[config.mk]
export PLATFORM = asap7
export DESIGN_NAME = spi_master_ctrl
export DESIGN_NICKNAME = d
export VERILOG_FILES = /design/src/rtl/spi_pkg.sv /design/src/rtl/spi_clk_gen.sv /design/src/rtl/spi_master_ctrl.sv
export SDC_FILE = /design/constraint.sdc
export NUM_CORES = 1
export LEC_CHECK = 0
export BUFFER_PORTS_ARGS = -buffer_cell BUFx4_ASAP7_75t_R
export CAP_MARGIN = 0
export CORE_MARGIN = 0.75
export CORE_UTILIZATION = 62
export CORNER = BC
export CTS_BUF_LIST = BUFx16f_ASAP7_75t_R
export DETAILED_ROUTE_END_ITERATION = 7
export PLACE_DENSITY = 0.92
export SLEW_MARGIN = 25
export SYNTH_ARGS = -nofsm -noshare
export SYNTH_HDL_FRONTEND = slang
export SYNTH_SLANG_ARGS = --single-unit
[constraint.sdc]
# times in ps, capacitances in fF
create_clock -name clk -period 390 [get_ports clk]
set_input_delay 78 -clock clk [delete_from_list [all_inputs] [get_ports clk]]
set_output_delay 78 -clock clk [all_outputs]
set_load 1 [all_outputs]
[src/rtl/spi_pkg.sv]
// Shared types and default constants for the SPI master controller.
package spi_pkg;

  localparam int unsigned SPI_DATA_WIDTH = 8;
  localparam int unsigned SPI_CLK_DIV    = 4;

  typedef enum logic [2:0] {
    ST_IDLE  = 3'd0,
    ST_LOAD  = 3'd1,
    ST_SHIFT = 3'd2,
    ST_STORE = 3'd3,
    ST_DONE  = 3'd4
  } spi_state_t;

endpackage

[src/rtl/spi_clk_gen.sv]
// SCLK divider: toggles sclk every CLK_DIV cycles while en is high and
// emits one-cycle strobes in the first cycle of each new sclk level.
module spi_clk_gen #(
  parameter int unsigned CLK_DIV = 4
) (
  input  logic clk,
  input  logic rst,
  input  logic en,
  output logic sclk,
  output logic rise_stb,
  output logic fall_stb
);

  localparam int unsigned CNT_W = (CLK_DIV > 1) ? $clog2(CLK_DIV) : 1;

  logic [CNT_W-1:0] cnt_q, cnt_d;
  logic             sclk_q, sclk_d;
  logic             rise_q, rise_d;
  logic             fall_q, fall_d;

  // Dropping en parks sclk low without producing a fall strobe.
  always_comb begin
    cnt_d  = cnt_q;
    sclk_d = sclk_q;
    rise_d = 1'b0;
    fall_d = 1'b0;
    if (!en) begin
      cnt_d  = '0;
      sclk_d = 1'b0;
    end else if (cnt_q == CNT_W'(CLK_DIV - 1)) begin
      cnt_d  = '0;
      sclk_d = !sclk_q;
      rise_d = !sclk_q;
      fall_d = sclk_q;
    end else begin
      cnt_d = cnt_q + CNT_W'(1);
    end
  end

  always_ff @(posedge clk or posedge rst) begin
    if (rst) begin
      cnt_q  <= '0;
      sclk_q <= 1'b0;
      rise_q <= 1'b0;
      fall_q <= 1'b0;
    end else begin
      cnt_q  <= cnt_d;
      sclk_q <= sclk_d;
      rise_q <= rise_d;
      fall_q <= fall_d;
    end
  end

  assign sclk     = sclk_q;
  assign rise_stb = rise_q;
  assign fall_stb = fall_q;

endmodule

[src/rtl/spi_master_ctrl.sv]
// SPI mode-0 master draining a TX FIFO and filling an RX FIFO, MSB first.
// Optional SPI_CTRL_LOOPBACK_EN adds a loopback input that samples mosi instead of miso.
module spi_master_ctrl
  import spi_pkg::*;
#(
  parameter int unsigned DATA_WIDTH = SPI_DATA_WIDTH,
  parameter int unsigned CLK_DIV    = SPI_CLK_DIV
) (
  input  logic                  clk,
  input  logic                  rst,
  input  logic                  enable,
`ifdef SPI_CTRL_LOOPBACK_EN
  input  logic                  loopback,
`endif
  input  logic [DATA_WIDTH-1:0] tx_data,
  input  logic                  tx_empty,
  output logic                  tx_rd_en,
  output logic [DATA_WIDTH-1:0] rx_data,
  input  logic                  rx_full,
  output logic                  rx_wr_en,
  output logic                  sclk,
  output logic                  mosi,
  input  logic                  miso,
  output logic                  cs_n,
  output logic                  busy
);

  localparam int unsigned BIT_W = $clog2(DATA_WIDTH + 1);
  localparam int unsigned DIV_W = (CLK_DIV > 1) ? $clog2(CLK_DIV) : 1;

  spi_state_t            state_q, state_d;
  logic [DATA_WIDTH-1:0] shift_q, shift_d;
  logic [DATA_WIDTH-1:0] rx_shift_q, rx_shift_d;
  logic [DATA_WIDTH-1:0] rx_data_q, rx_data_d;
  logic [BIT_W-1:0]      bit_cnt_q, bit_cnt_d;
  logic [DIV_W-1:0]      done_cnt_q, done_cnt_d;
  logic                  tx_rd_en_q, tx_rd_en_d;
  logic                  rx_wr_en_q, rx_wr_en_d;
  logic                  cs_n_q, cs_n_d;
  logic                  busy_q, busy_d;
  logic                  mosi_q, mosi_d;
  logic                  clk_en_c;
  logic                  sample_bit_c;
  logic                  rise_stb;
  logic                  fall_stb;

`ifdef SPI_CTRL_LOOPBACK_EN
  assign sample_bit_c = loopback ? mosi_q : miso;
`else
  assign sample_bit_c = miso;
`endif

  // Divider also runs during LOAD so SHIFT ends on the cycle of the last fall.
  assign clk_en_c = (state_d == ST_SHIFT);

  spi_clk_gen #(
    .CLK_DIV (CLK_DIV)
  ) u_clk_gen (
    .clk      (clk),
    .rst      (rst),
    .en       (clk_en_c),
    .sclk     (sclk),
    .rise_stb (rise_stb),
    .fall_stb (fall_stb)
  );

  always_comb begin
    state_d    = state_q;
    shift_d    = shift_q;
    rx_shift_d = rx_shift_q;
    rx_data_d  = rx_data_q;
    bit_cnt_d  = bit_cnt_q;
    done_cnt_d = done_cnt_q;
    tx_rd_en_d = 1'b0;
    rx_wr_en_d = 1'b0;

    unique case (state_q)
      ST_IDLE: begin
        if (enable && !tx_empty) state_d = ST_LOAD;
      end
      ST_LOAD: begin
        state_d = ST_SHIFT;
      end
      ST_SHIFT: begin
        if (rise_stb) rx_shift_d = (rx_shift_q << 1) | DATA_WIDTH'(sample_bit_c);
        if (fall_stb) begin
          shift_d   = shift_q << 1;
          bit_cnt_d = bit_cnt_q + BIT_W'(1);
          if (bit_cnt_q == BIT_W'(DATA_WIDTH - 1)) state_d = ST_STORE;
        end
      end
      ST_STORE: begin
        // Strobe is registered, so it lands one cycle after rx_full is seen low.
        if (!rx_full) begin
          rx_wr_en_d = 1'b1;
          rx_data_d  = rx_shift_q;
          done_cnt_d = '0;
          state_d    = (enable && !tx_empty) ? ST_LOAD : ST_DONE;
        end
      end
      ST_DONE: begin
        if (done_cnt_q == DIV_W'(CLK_DIV - 1)) begin
          done_cnt_d = '0;
          state_d    = ST_IDLE;
        end else begin
          done_cnt_d = done_cnt_q + DIV_W'(1);
        end
      end
      default: state_d = ST_IDLE;
    endcase

    if (state_d == ST_LOAD) begin
      tx_rd_en_d = 1'b1;
      shift_d    = tx_data;
      rx_shift_d = '0;
      bit_cnt_d  = '0;
    end

    cs_n_d = (state_d == ST_IDLE);
    busy_d = (state_d != ST_IDLE);
    mosi_d = shift_d[DATA_WIDTH-1];
  end

  always_ff @(posedge clk or posedge rst) begin
    if (rst) begin
      state_q    <= ST_IDLE;
      shift_q    <= '0;
      rx_shift_q <= '0;
      rx_data_q  <= '0;
      bit_cnt_q  <= '0;
      done_cnt_q <= '0;
      tx_rd_en_q <= 1'b0;
      rx_wr_en_q <= 1'b0;
      cs_n_q     <= 1'b1;
      busy_q     <= 1'b0;
      mosi_q     <= 1'b0;
    end else begin
      state_q    <= state_d;
      shift_q    <= shift_d;
      rx_shift_q <= rx_shift_d;
      rx_data_q  <= rx_data_d;
      bit_cnt_q  <= bit_cnt_d;
      done_cnt_q <= done_cnt_d;
      tx_rd_en_q <= tx_rd_en_d;
      rx_wr_en_q <= rx_wr_en_d;
      cs_n_q     <= cs_n_d;
      busy_q     <= busy_d;
      mosi_q     <= mosi_d;
    end
  end

  assign tx_rd_en = tx_rd_en_q;
  assign rx_wr_en = rx_wr_en_q;
  assign rx_data  = rx_data_q;
  assign cs_n     = cs_n_q;
  assign busy     = busy_q;
  assign mosi     = mosi_q;

endmodule

==> results.rst, run 1 <==
.. list-table::
   :header-rows: 1

   * - Metric
     - Value
   * - Routability-driven placement congestion ratio
     - around 0.54
   * - Top-area cell type share of the netlist area
     - 53.9%
   * - Worst endpoint required time
     - about 410 ps
   * - CP top delay family
     - simple AND/OR/NAND/NOR gates
   * - Sequential share of power
     - 37.4%
   * - Total number of H-tree levels
     - 2
   * - Nets@finish
     - roughly 270
   * - Storage element area
     - 15.9 um^2
   * - Yosys top cell by area
     - DFFASRHQNx1
   * - Filler cell count in the final layout
     - ~220
   * - Biggest fanout along the worst timing path
     - 10
   * - Startpoint type of the worst setup path
     - flip-flop
   * - Type of the worst setup path
     - reg -> reg
   * - Final sum of negative setup slack
     - 0 ps
   * - Largest clock skew in the final design
     - approximately 2.3 ps
   * - P per Cell Area
     - 19400 mW/mm^2
   * - Synthesis-to-layout area growth
     - 23.1%
   * - Number of endpoints with negative hold slack in the final report
     - 0
   * - CTS sink cnt
     - 42
   * - Number of distinct library cells after synthesis
     - 30
   * - Final setup vio count
     - 0
   * - Count of input and output buffers
     - 27
   * - Via count
     - between 1500 and 2000
   * - Ys async rst share
     - 100%
   * - Clock latency reported for the late side of the worst-skew pair
     - 32 ps
   * - Leakage power
     - about 17 nW
   * - Most frequent cell after synthesis
     - DFFASRHQNx1
   * - Synth warnings
     - 1
   * - PostCTS Resize Cnt
     - 0
   * - Post-CTS clock slew at the launch and capture registers of the worst setup and hold paths
     - around 9.2 ps
   * - Portion of total power attributed to combinational logic
     - 36.1%
   * - Clk Tree Root Cell
     - BUFx16f
   * - Most frequent cells after synthesis
     - 42 x DFFASRHQNx1, 31 x INVx1, 13 x NAND2x1
   * - Unrepaired setup endpoints after global routing
     - false
   * - Total wire length
     - between 400 and 500 um
   * - CTS Hold Buffers Added
     - 0
   * - Worst slew pin tran
     - 160 ps
   * - Number of inserted diodes
     - 0
   * - Synthesized area
     - ~30 um^2
   * - Pin count of the biggest net entering global routing
     - 27
   * - Initial DRC Count
     - 30
   * - WP data arrival
     - between 200 and 250 ps
   * - CP Capture Type
     - flip-flop
   * - GRT overflow
     - 0
   * - Placeable core area
     - 46.3 um^2
   * - MaxCap Viol Count
     - 0
   * - Headroom to the max-slew limit
     - 49.9%
   * - Seq cells post-synth
     - 42
   * - Clock share of power
     - a little over a quarter
   * - Min-delay worst type
     - reg -> reg
   * - Maximum count of clock buffers along a single path
     - 2
   * - Clock buffers created by TritonCTS
     - 5
   * - Cells after Synth
     - 194
   * - Adder-Cell Fraction of Synth Area
     - 0%
   * - Biggest area contributors in the synthesized netlist
     - DFFASRHQNx1 54%, INVx1 4.6%, OA21x2 4.1%
   * - Detail-routed net length per standard cell
     - approximately 1.5 um
   * - Via count of the first global-routing pass
     - 1795
   * - Layout cell share with drive strength beyond 1
     - ~30%
   * - X dimension of the die
     - between 8 and 9 um
   * - Starting Density
     - 63.8%
   * - Overall power of the completed layout
     - approximately 0.0007 W
   * - Net Sw Frac
     - 31.8%
   * - Final worst-path cycle share
     - about three fifths
   * - Area taken by multi-input logic gates
     - 10.9 um^2
   * - Smallest setup slack after layout
     - around 160 ps
   * - Worst VDD drop
     - roughly 4.2 mV
   * - Total Die Area
     - 70.6 um^2
   * - Run status
     - finished clean
   * - Combinational family with the most area after synthesis
     - simple AND/OR/NAND/NOR gates
   * - Placed cell count
     - about 300
   * - Number of detailed-route iterations in the first pass
     - 2
   * - Post-Place Worst Slack
     - roughly 140 ps
   * - Max frequency
     - approximately 4.4 GHz
   * - Sequential area share after synthesis
     - approximately 54%
   * - Syn avg cell area
     - around 0.15 um^2
   * - Stage delay of the slowest cell on the critical path
     - 64 ps
   * - Number of top-level pins
     - 28
   * - Detailed placement HPWL
     - around 340 um
   * - First-pass GRT wire length
     - ~800 um
   * - Most used flip-flop cell after synthesis
     - DFFASRHQNx1
   * - Post-CTS Setup Repair Bufs
     - 0
   * - Fin cells
     - between 300 and 400
   * - Cell breakdown of the critical path
     - INVx3 > OR4x1 > OR3x1 > XOR2x2 > AND2x4
   * - Crit-path slowest cell
     - DFFASRHQNx1
   * - Sw Pwr
     - about 0.00022 W
   * - Worst path buffer plus inverter count
     - 1
   * - Placement row count
     - 25
   * - Antenna-violating nets left
     - 0
   * - Minimum period implied by the final worst setup slack
     - around 230 ps
   * - Int Power
     - about 0.00048 W
   * - XOR/XNOR share of the synthesized area
     - 2.71%
   * - Fraction of the mapped netlist area in simple logic gates
     - between 10% and 20%
   * - Detailed-route DRC error count
     - 0
   * - Die H
     - between 8 and 9 um
   * - GRT Util Overall
     - between 9 and 10%
   * - Compound-Gate Fraction of Synth Area
     - roughly 14%
   * - Slew Viols, Final
     - 0
   * - Mean number of vias per cell
     - between 6 and 7
   * - Clock tree from TritonCTS
     - built
## power groups by stage
stage                     combinational [W]  sequential (W)  clock, W
final                              0.000254        0.000264  0.000186
after global routing               0.000267        0.000267  0.000192
after CTS                          0.000255        0.000264  0.000187
after detailed placement           0.000253        0.000266         0
after global placement             0.000248        0.000264         0
after floorplan                    0.000199        0.000260         0
## cells in the final DEF (no fill, tap or decap), types with 3 or more instances in the layout
cell type	count
NOR2x1	5
AND2x2	9
INVx3	3
OR3x1	10
OA211x2	8
NAND2x1	13
INVx1	31
BUFx16f	5
XNOR2x2	3
AOI21x1	6
AND4x1	3
BUFx4	27
AO21x1	12
TIEHIx1	42
AND3x1	12
DFFASRHQNx1	42
OA21x2	12
## worst register-to-register path: stages (launching register included)
cell	delay [ps]
DFFASRHQNx1	64
INVx3	20
OR4x1	58
OR3x1	33
XOR2x2	26
AND2x4	13
## final timing paths
check / startpoint / endpoint / slack [ps] / cells after the start
setup / recovery: state_q[2] / bit_cnt_q[2] / 161 / 5
setup reg to reg: state_q[2] / bit_cnt_q[2] / 161 / 5
max in group asynchronous: rst / rx_shift_q[0] / 228 / 3
hold reg to reg: u_clk_gen.sclk / u_clk_gen.rise_stb / 47 / 1
hold / removal: u_clk_gen.sclk / u_clk_gen.rise_stb / 47 / 1
min in group asynchronous: rst / shift_q[7] / 91 / 2
## registers in the layout, summed over array words and instances (netlist names), 2 cells and up
register	count
rx_data	8
rx_shift_q	8
shift_q	8
bit_cnt_q	4
state_q	3
done_cnt_q	2
u_clk_gen.cnt_q	2
## per-stage QoR
| stage | util [%] | area [um^2] | hold slack (ps) |
|---|---|---|---|
| detailed placement | 74.7 | 34.6 | 48.0 |
| global route | 78.6 | 36.4 | 48.5 |
| CTS | 78.6 | 36.4 | 47.7 |
| floorplan | - | 31.3 | 45.7 |
| finish | 78.6 | 36.4 | 46.8 |
| global placement | 74.7 | 34.6 | 47.2 |
## cells by family after synthesis
group,Yosys count
and+or+nand+nor,60
buffers and inverters,45
xor gates and xnor gates,5
other,1
AOI/OAI and AO/OA,41
DFF,42
## final cells by class
type	count	area share, %
Tap cell	50	4.01
Clock buffer	5	4.41
Timing Repair Buffer	28	7.82
Tie cell	42	5.05
Inverter	34	4.33
Multi-Input combinational cell	106	30.1
Sequential cell	42	43.8
Clock inverter	3	0.561
## layer usage
metal | wire length, um | global-route usage (%)
M2 | 171 | 20.8
M6 | 0 | 0
M7 | 0 | 0
M5 | 17 | 3.28
M4 | 43 | 2.95
M3 | 245 | 18.6
No activity file was read; power rests on OpenSTA's default activity.
==> run 2, diff against run 1 <==
ABC_AREA = 1   (was unset)
CORE_UTILIZATION = 53   (was 62)
PLACE_DENSITY = 0.83   (was 0.92)
clock period = 210 ps   (was 390 ps; I/O delays follow)
==> results.rst, run 2 <==
.. list-table::
   :header-rows: 1

   * - Metric
     - Value
   * - Compound-Gate Fraction of Synth Area
     - 9.18% (-5.3 points)
   * - Max frequency
     - 4.90 GHz (+12%)
   * - Type of the worst setup path
     - reg -> reg
   * - Leakage power
     - 22.3 nW (+30%)
   * - Worst path buffer plus inverter count
     - 2 (+1)
   * - Adder-Cell Fraction of Synth Area
     - 0% (unchanged)
   * - Fin cells
     - 379 (+22%)
   * - Number of endpoints with negative hold slack in the final report
     - 0 (unchanged)
   * - Post-CTS clock slew at the launch and capture registers of the worst setup and hold paths
     - 8 ps (about the same)
   * - P per Cell Area
     - 34300 mW/mm^2 (+77%)
   * - Via count of the first global-routing pass
     - 1999 (+11%)
   * - Clk Tree Root Cell
     - BUFx16f
   * - CP top delay family
     - flip-flops
   * - Syn avg cell area
     - 0.144 um^2 (-5.4%)
   * - Combinational family with the most area after synthesis
     - simple AND/OR/NAND/NOR gates
   * - First-pass GRT wire length
     - 850 um (+6.5%)
   * - Headroom to the max-slew limit
     - 77.3% (+27 points)
   * - Worst slew pin tran
     - 72.7 ps (-87.5 ps)
   * - GRT overflow
     - 0 (unchanged)
   * - Total number of H-tree levels
     - 2 (unchanged)
   * - CP Capture Type
     - flip-flop
   * - Detailed-route DRC error count
     - 0 (unchanged)
   * - M2 wire length
     - 186 um (+8.8%)
   * - Maximum count of clock buffers along a single path
     - 2 (unchanged)
   * - Mean number of vias per cell
     - 5.50 (-11%)
   * - Detail-routed net length per standard cell
     - 1.31 um (-15%)
   * - Most frequent cells after synthesis
     - 45 x INVx1, 42 x DFFASRHQNx1, 37 x NAND2x1
   * - Synthesis-to-layout area growth
     - 24.7%
   * - Largest clock skew in the final design
     - 2.50 ps (+0.247 ps)
   * - Routability-driven placement congestion ratio
     - 0.519 (-4.1%)
   * - GRT Util Overall
     - 7.46% (-1.8 points)
   * - Smallest setup slack after layout
     - 6.01 ps (-155 ps)
   * - Leading cell type in the layout, fill and taps excluded
     - INVx1
   * - Min-delay worst type
     - in -> reg
   * - X dimension of the die
     - 9.55 um (+14%)
   * - Total Die Area
     - 91.1 um^2 (+29%)
   * - Minimum period implied by the final worst setup slack
     - 204 ps (-25.2 ps)
   * - Uppermost layer routed
     - M5
   * - WP data arrival
     - 220 ps (-26 ps)
   * - DR WL M3
     - 259 um (+5.7%)
   * - Synth warnings
     - 1 (unchanged)
   * - Number of detailed-route iterations in the first pass
     - 3 (+1)
   * - WHS
     - 30.6 ps (-16.2 ps)
   * - Ys async rst share
     - 100% (unchanged)
   * - Slew Viols, Final
     - 0 (unchanged)
   * - Number of top-level pins
     - 28 (unchanged)
   * - Clock latency reported for the late side of the worst-skew pair
     - 32 ps (about the same)
   * - Cells after Synth
     - 238 (+23%)
   * - Fraction of the mapped netlist area in simple logic gates
     - 34.8% (+15 points)
   * - Yosys top cell by area
     - DFFASRHQNx1
   * - Die H
     - 9.55 um (+14%)
   * - Final worst-path cycle share
     - 97.1% (+38 points)
   * - Final sum of negative setup slack
     - 0 ps (unchanged)
   * - Synthesized area
     - 34.3 um^2 (+16%)
   * - Most used flip-flop cell after synthesis
     - DFFASRHQNx1
   * - Placeable core area
     - 62.6 um^2 (+35%)
   * - Via count
     - 2086 (+8.9%)
   * - Starting Density
     - 54.8% (-9.0 points)
   * - Top-area cell type share of the netlist area
     - 46.4% (-7.5 points)
   * - XOR/XNOR share of the synthesized area
     - 0% (-2.7 points)
   * - Worst VDD drop
     - 8.49 mV (+100%)
   * - Final setup vio count
     - 0 (unchanged)
   * - Count of input and output buffers
     - 27 (unchanged)
   * - Cell breakdown of the critical path
     - BUFx3 > NOR3x1 > NAND2x1 > NAND2x1 > OAI21x1 > BUFx10 > NAND2x2 > OAI21x1
   * - Layout cell share with drive strength beyond 1
     - 25.5% (-4.5 points)
   * - Clock buffers created by TritonCTS
     - 5 (unchanged)
   * - Detailed-routed wire length on M4
     - 36 um (-16%)
   * - Antenna-violating nets left
     - 0 (unchanged)
   * - Clock tree from TritonCTS
     - built
   * - Top library cells by usage in the layout, fill and taps aside
     - 45 x INVx1, 42 x DFFASRHQNx1, 42 x TIEHIx1
   * - Unrepaired setup endpoints after global routing
     - true
   * - Sequential area share after synthesis
     - 46.4% (-7.5 points)
   * - Placed cell count
     - 368 (+22%)
   * - Initial DRC Count
     - 36 (+20%)
   * - MaxCap Viol Count
     - 0 (unchanged)
   * - Biggest fanout along the worst timing path
     - 20 (+10)
   * - Post-Place Worst Slack
     - 4.35 ps (-132 ps)
   * - CTS Hold Buffers Added
     - 0 (unchanged)
   * - Pin count of the biggest net entering global routing
     - 21 (-22%)
   * - Biggest area contributors in the synthesized netlist
     - DFFASRHQNx1 46%, NAND2x1 9.4%, NAND2x2 8.1%
   * - CTS sink cnt
     - 42 (unchanged)
   * - Detailed placement HPWL
     - 375 um (+9.9%)
   * - Placement row count
     - 29 (+16%)
   * - Number of inserted diodes
     - 0 (unchanged)
   * - Stage delay of the slowest cell on the critical path
     - 59 ps (-5 ps)
   * - Startpoint type of the worst setup path
     - flip-flop
   * - Number of distinct library cells after synthesis
     - 25 (-17%)
   * - Crit-path slowest cell
     - DFFASRHQNx1
   * - Total wire length
     - 498 um (+4.2%)
   * - Worst endpoint required time
     - 226 ps (-181 ps)
   * - Nets@finish
     - 335 (+23%)
   * - Run status
     - finished clean
   * - Most frequent cell after synthesis
     - INVx1
   * - Seq cells post-synth
     - 42 (unchanged)
[run 2: cell count changes after synthesis, sizes merged, moves of 8 or more]
| cell | delta |
|---|---|
| OA211 | -8 |
| OAI21 | +12 |
| OA21 | -10 |
| OR3 | -10 |
| NAND2 | +42 |
| INV | +12 |
| AND3 | -8 |
| NOR2 | +20 |
[run 2: path summary, 6_finish.rpt]
path	start	to	slack (ps)	cells past startpoint
hold / removal	tx_data[0]	shift_q[0]	31	3
setup / recovery	state_q[0]	rx_shift_q[1]	6	8
max in group asynchronous	rst	cs_n	123	3
hold reg to reg	u_clk_gen.sclk	u_clk_gen.sclk	40	1
setup reg to reg	state_q[0]	rx_shift_q[1]	6	8
min in group asynchronous	rst	rx_data[2]	31	2
[run 2: where the power goes]
group	internal, W	leakage [nW]	switching [W]
combinational	0.000278	16.0	0.000323
clock	0.000219	1.70	0.000119
sequential	0.000436	4.53	0.0000925
[run 2: logic make-up (layout without fill, tap and decap cells)]
family / count (synthesis) / after routing
AO/OA/AOI/OAI: 30 / 30
buffers and inverters: 55 / 97
flip-flops: 42 / 42
other: 1 / 42
AND/OR/NAND/NOR: 110 / 110
[run 2: final cells by class]
class	instances	area, um^2
fillers	318	19.8
flip-flops and latches	42	15.9
multi-input cells	140	15.1
repair buffers	44	4.48
inverters	46	2.03
tie cells	42	1.84
well taps	58	1.69
clock buffers	5	1.60
clock inverters	2	0.117
[run 2: metal layers]
layer  global-route usage, %  vias to the layer above
M7                         0                        -
M6                         0                        0
M5                      2.40                        0
M4                      2.62                       22
M3                      15.4                       78
M2                      16.0                     1144
M1                         -                      842
[run 2: repair_timing]
item                       4_1_cts  5_1_grt
resized for setup                0        1
setup endpoints to repair        0       15
setup buffers                    0        4
[run 2: stage by stage]
step	utilization, %	instance area (um^2)	total power [W]
finish	68.4	42.8	0.00147
global route	68.4	42.8	0.00152
CTS	67.7	42.4	0.00146
detailed placement	65.0	40.6	0.00112
global placement	65.0	40.6	0.00111
floorplan	-	36.1	0.00100
[run 2: worst min-delay path, cell delays in order]
cell	delay (ps)
BUFx4	16
NAND2x1	9
OAI21x1	6
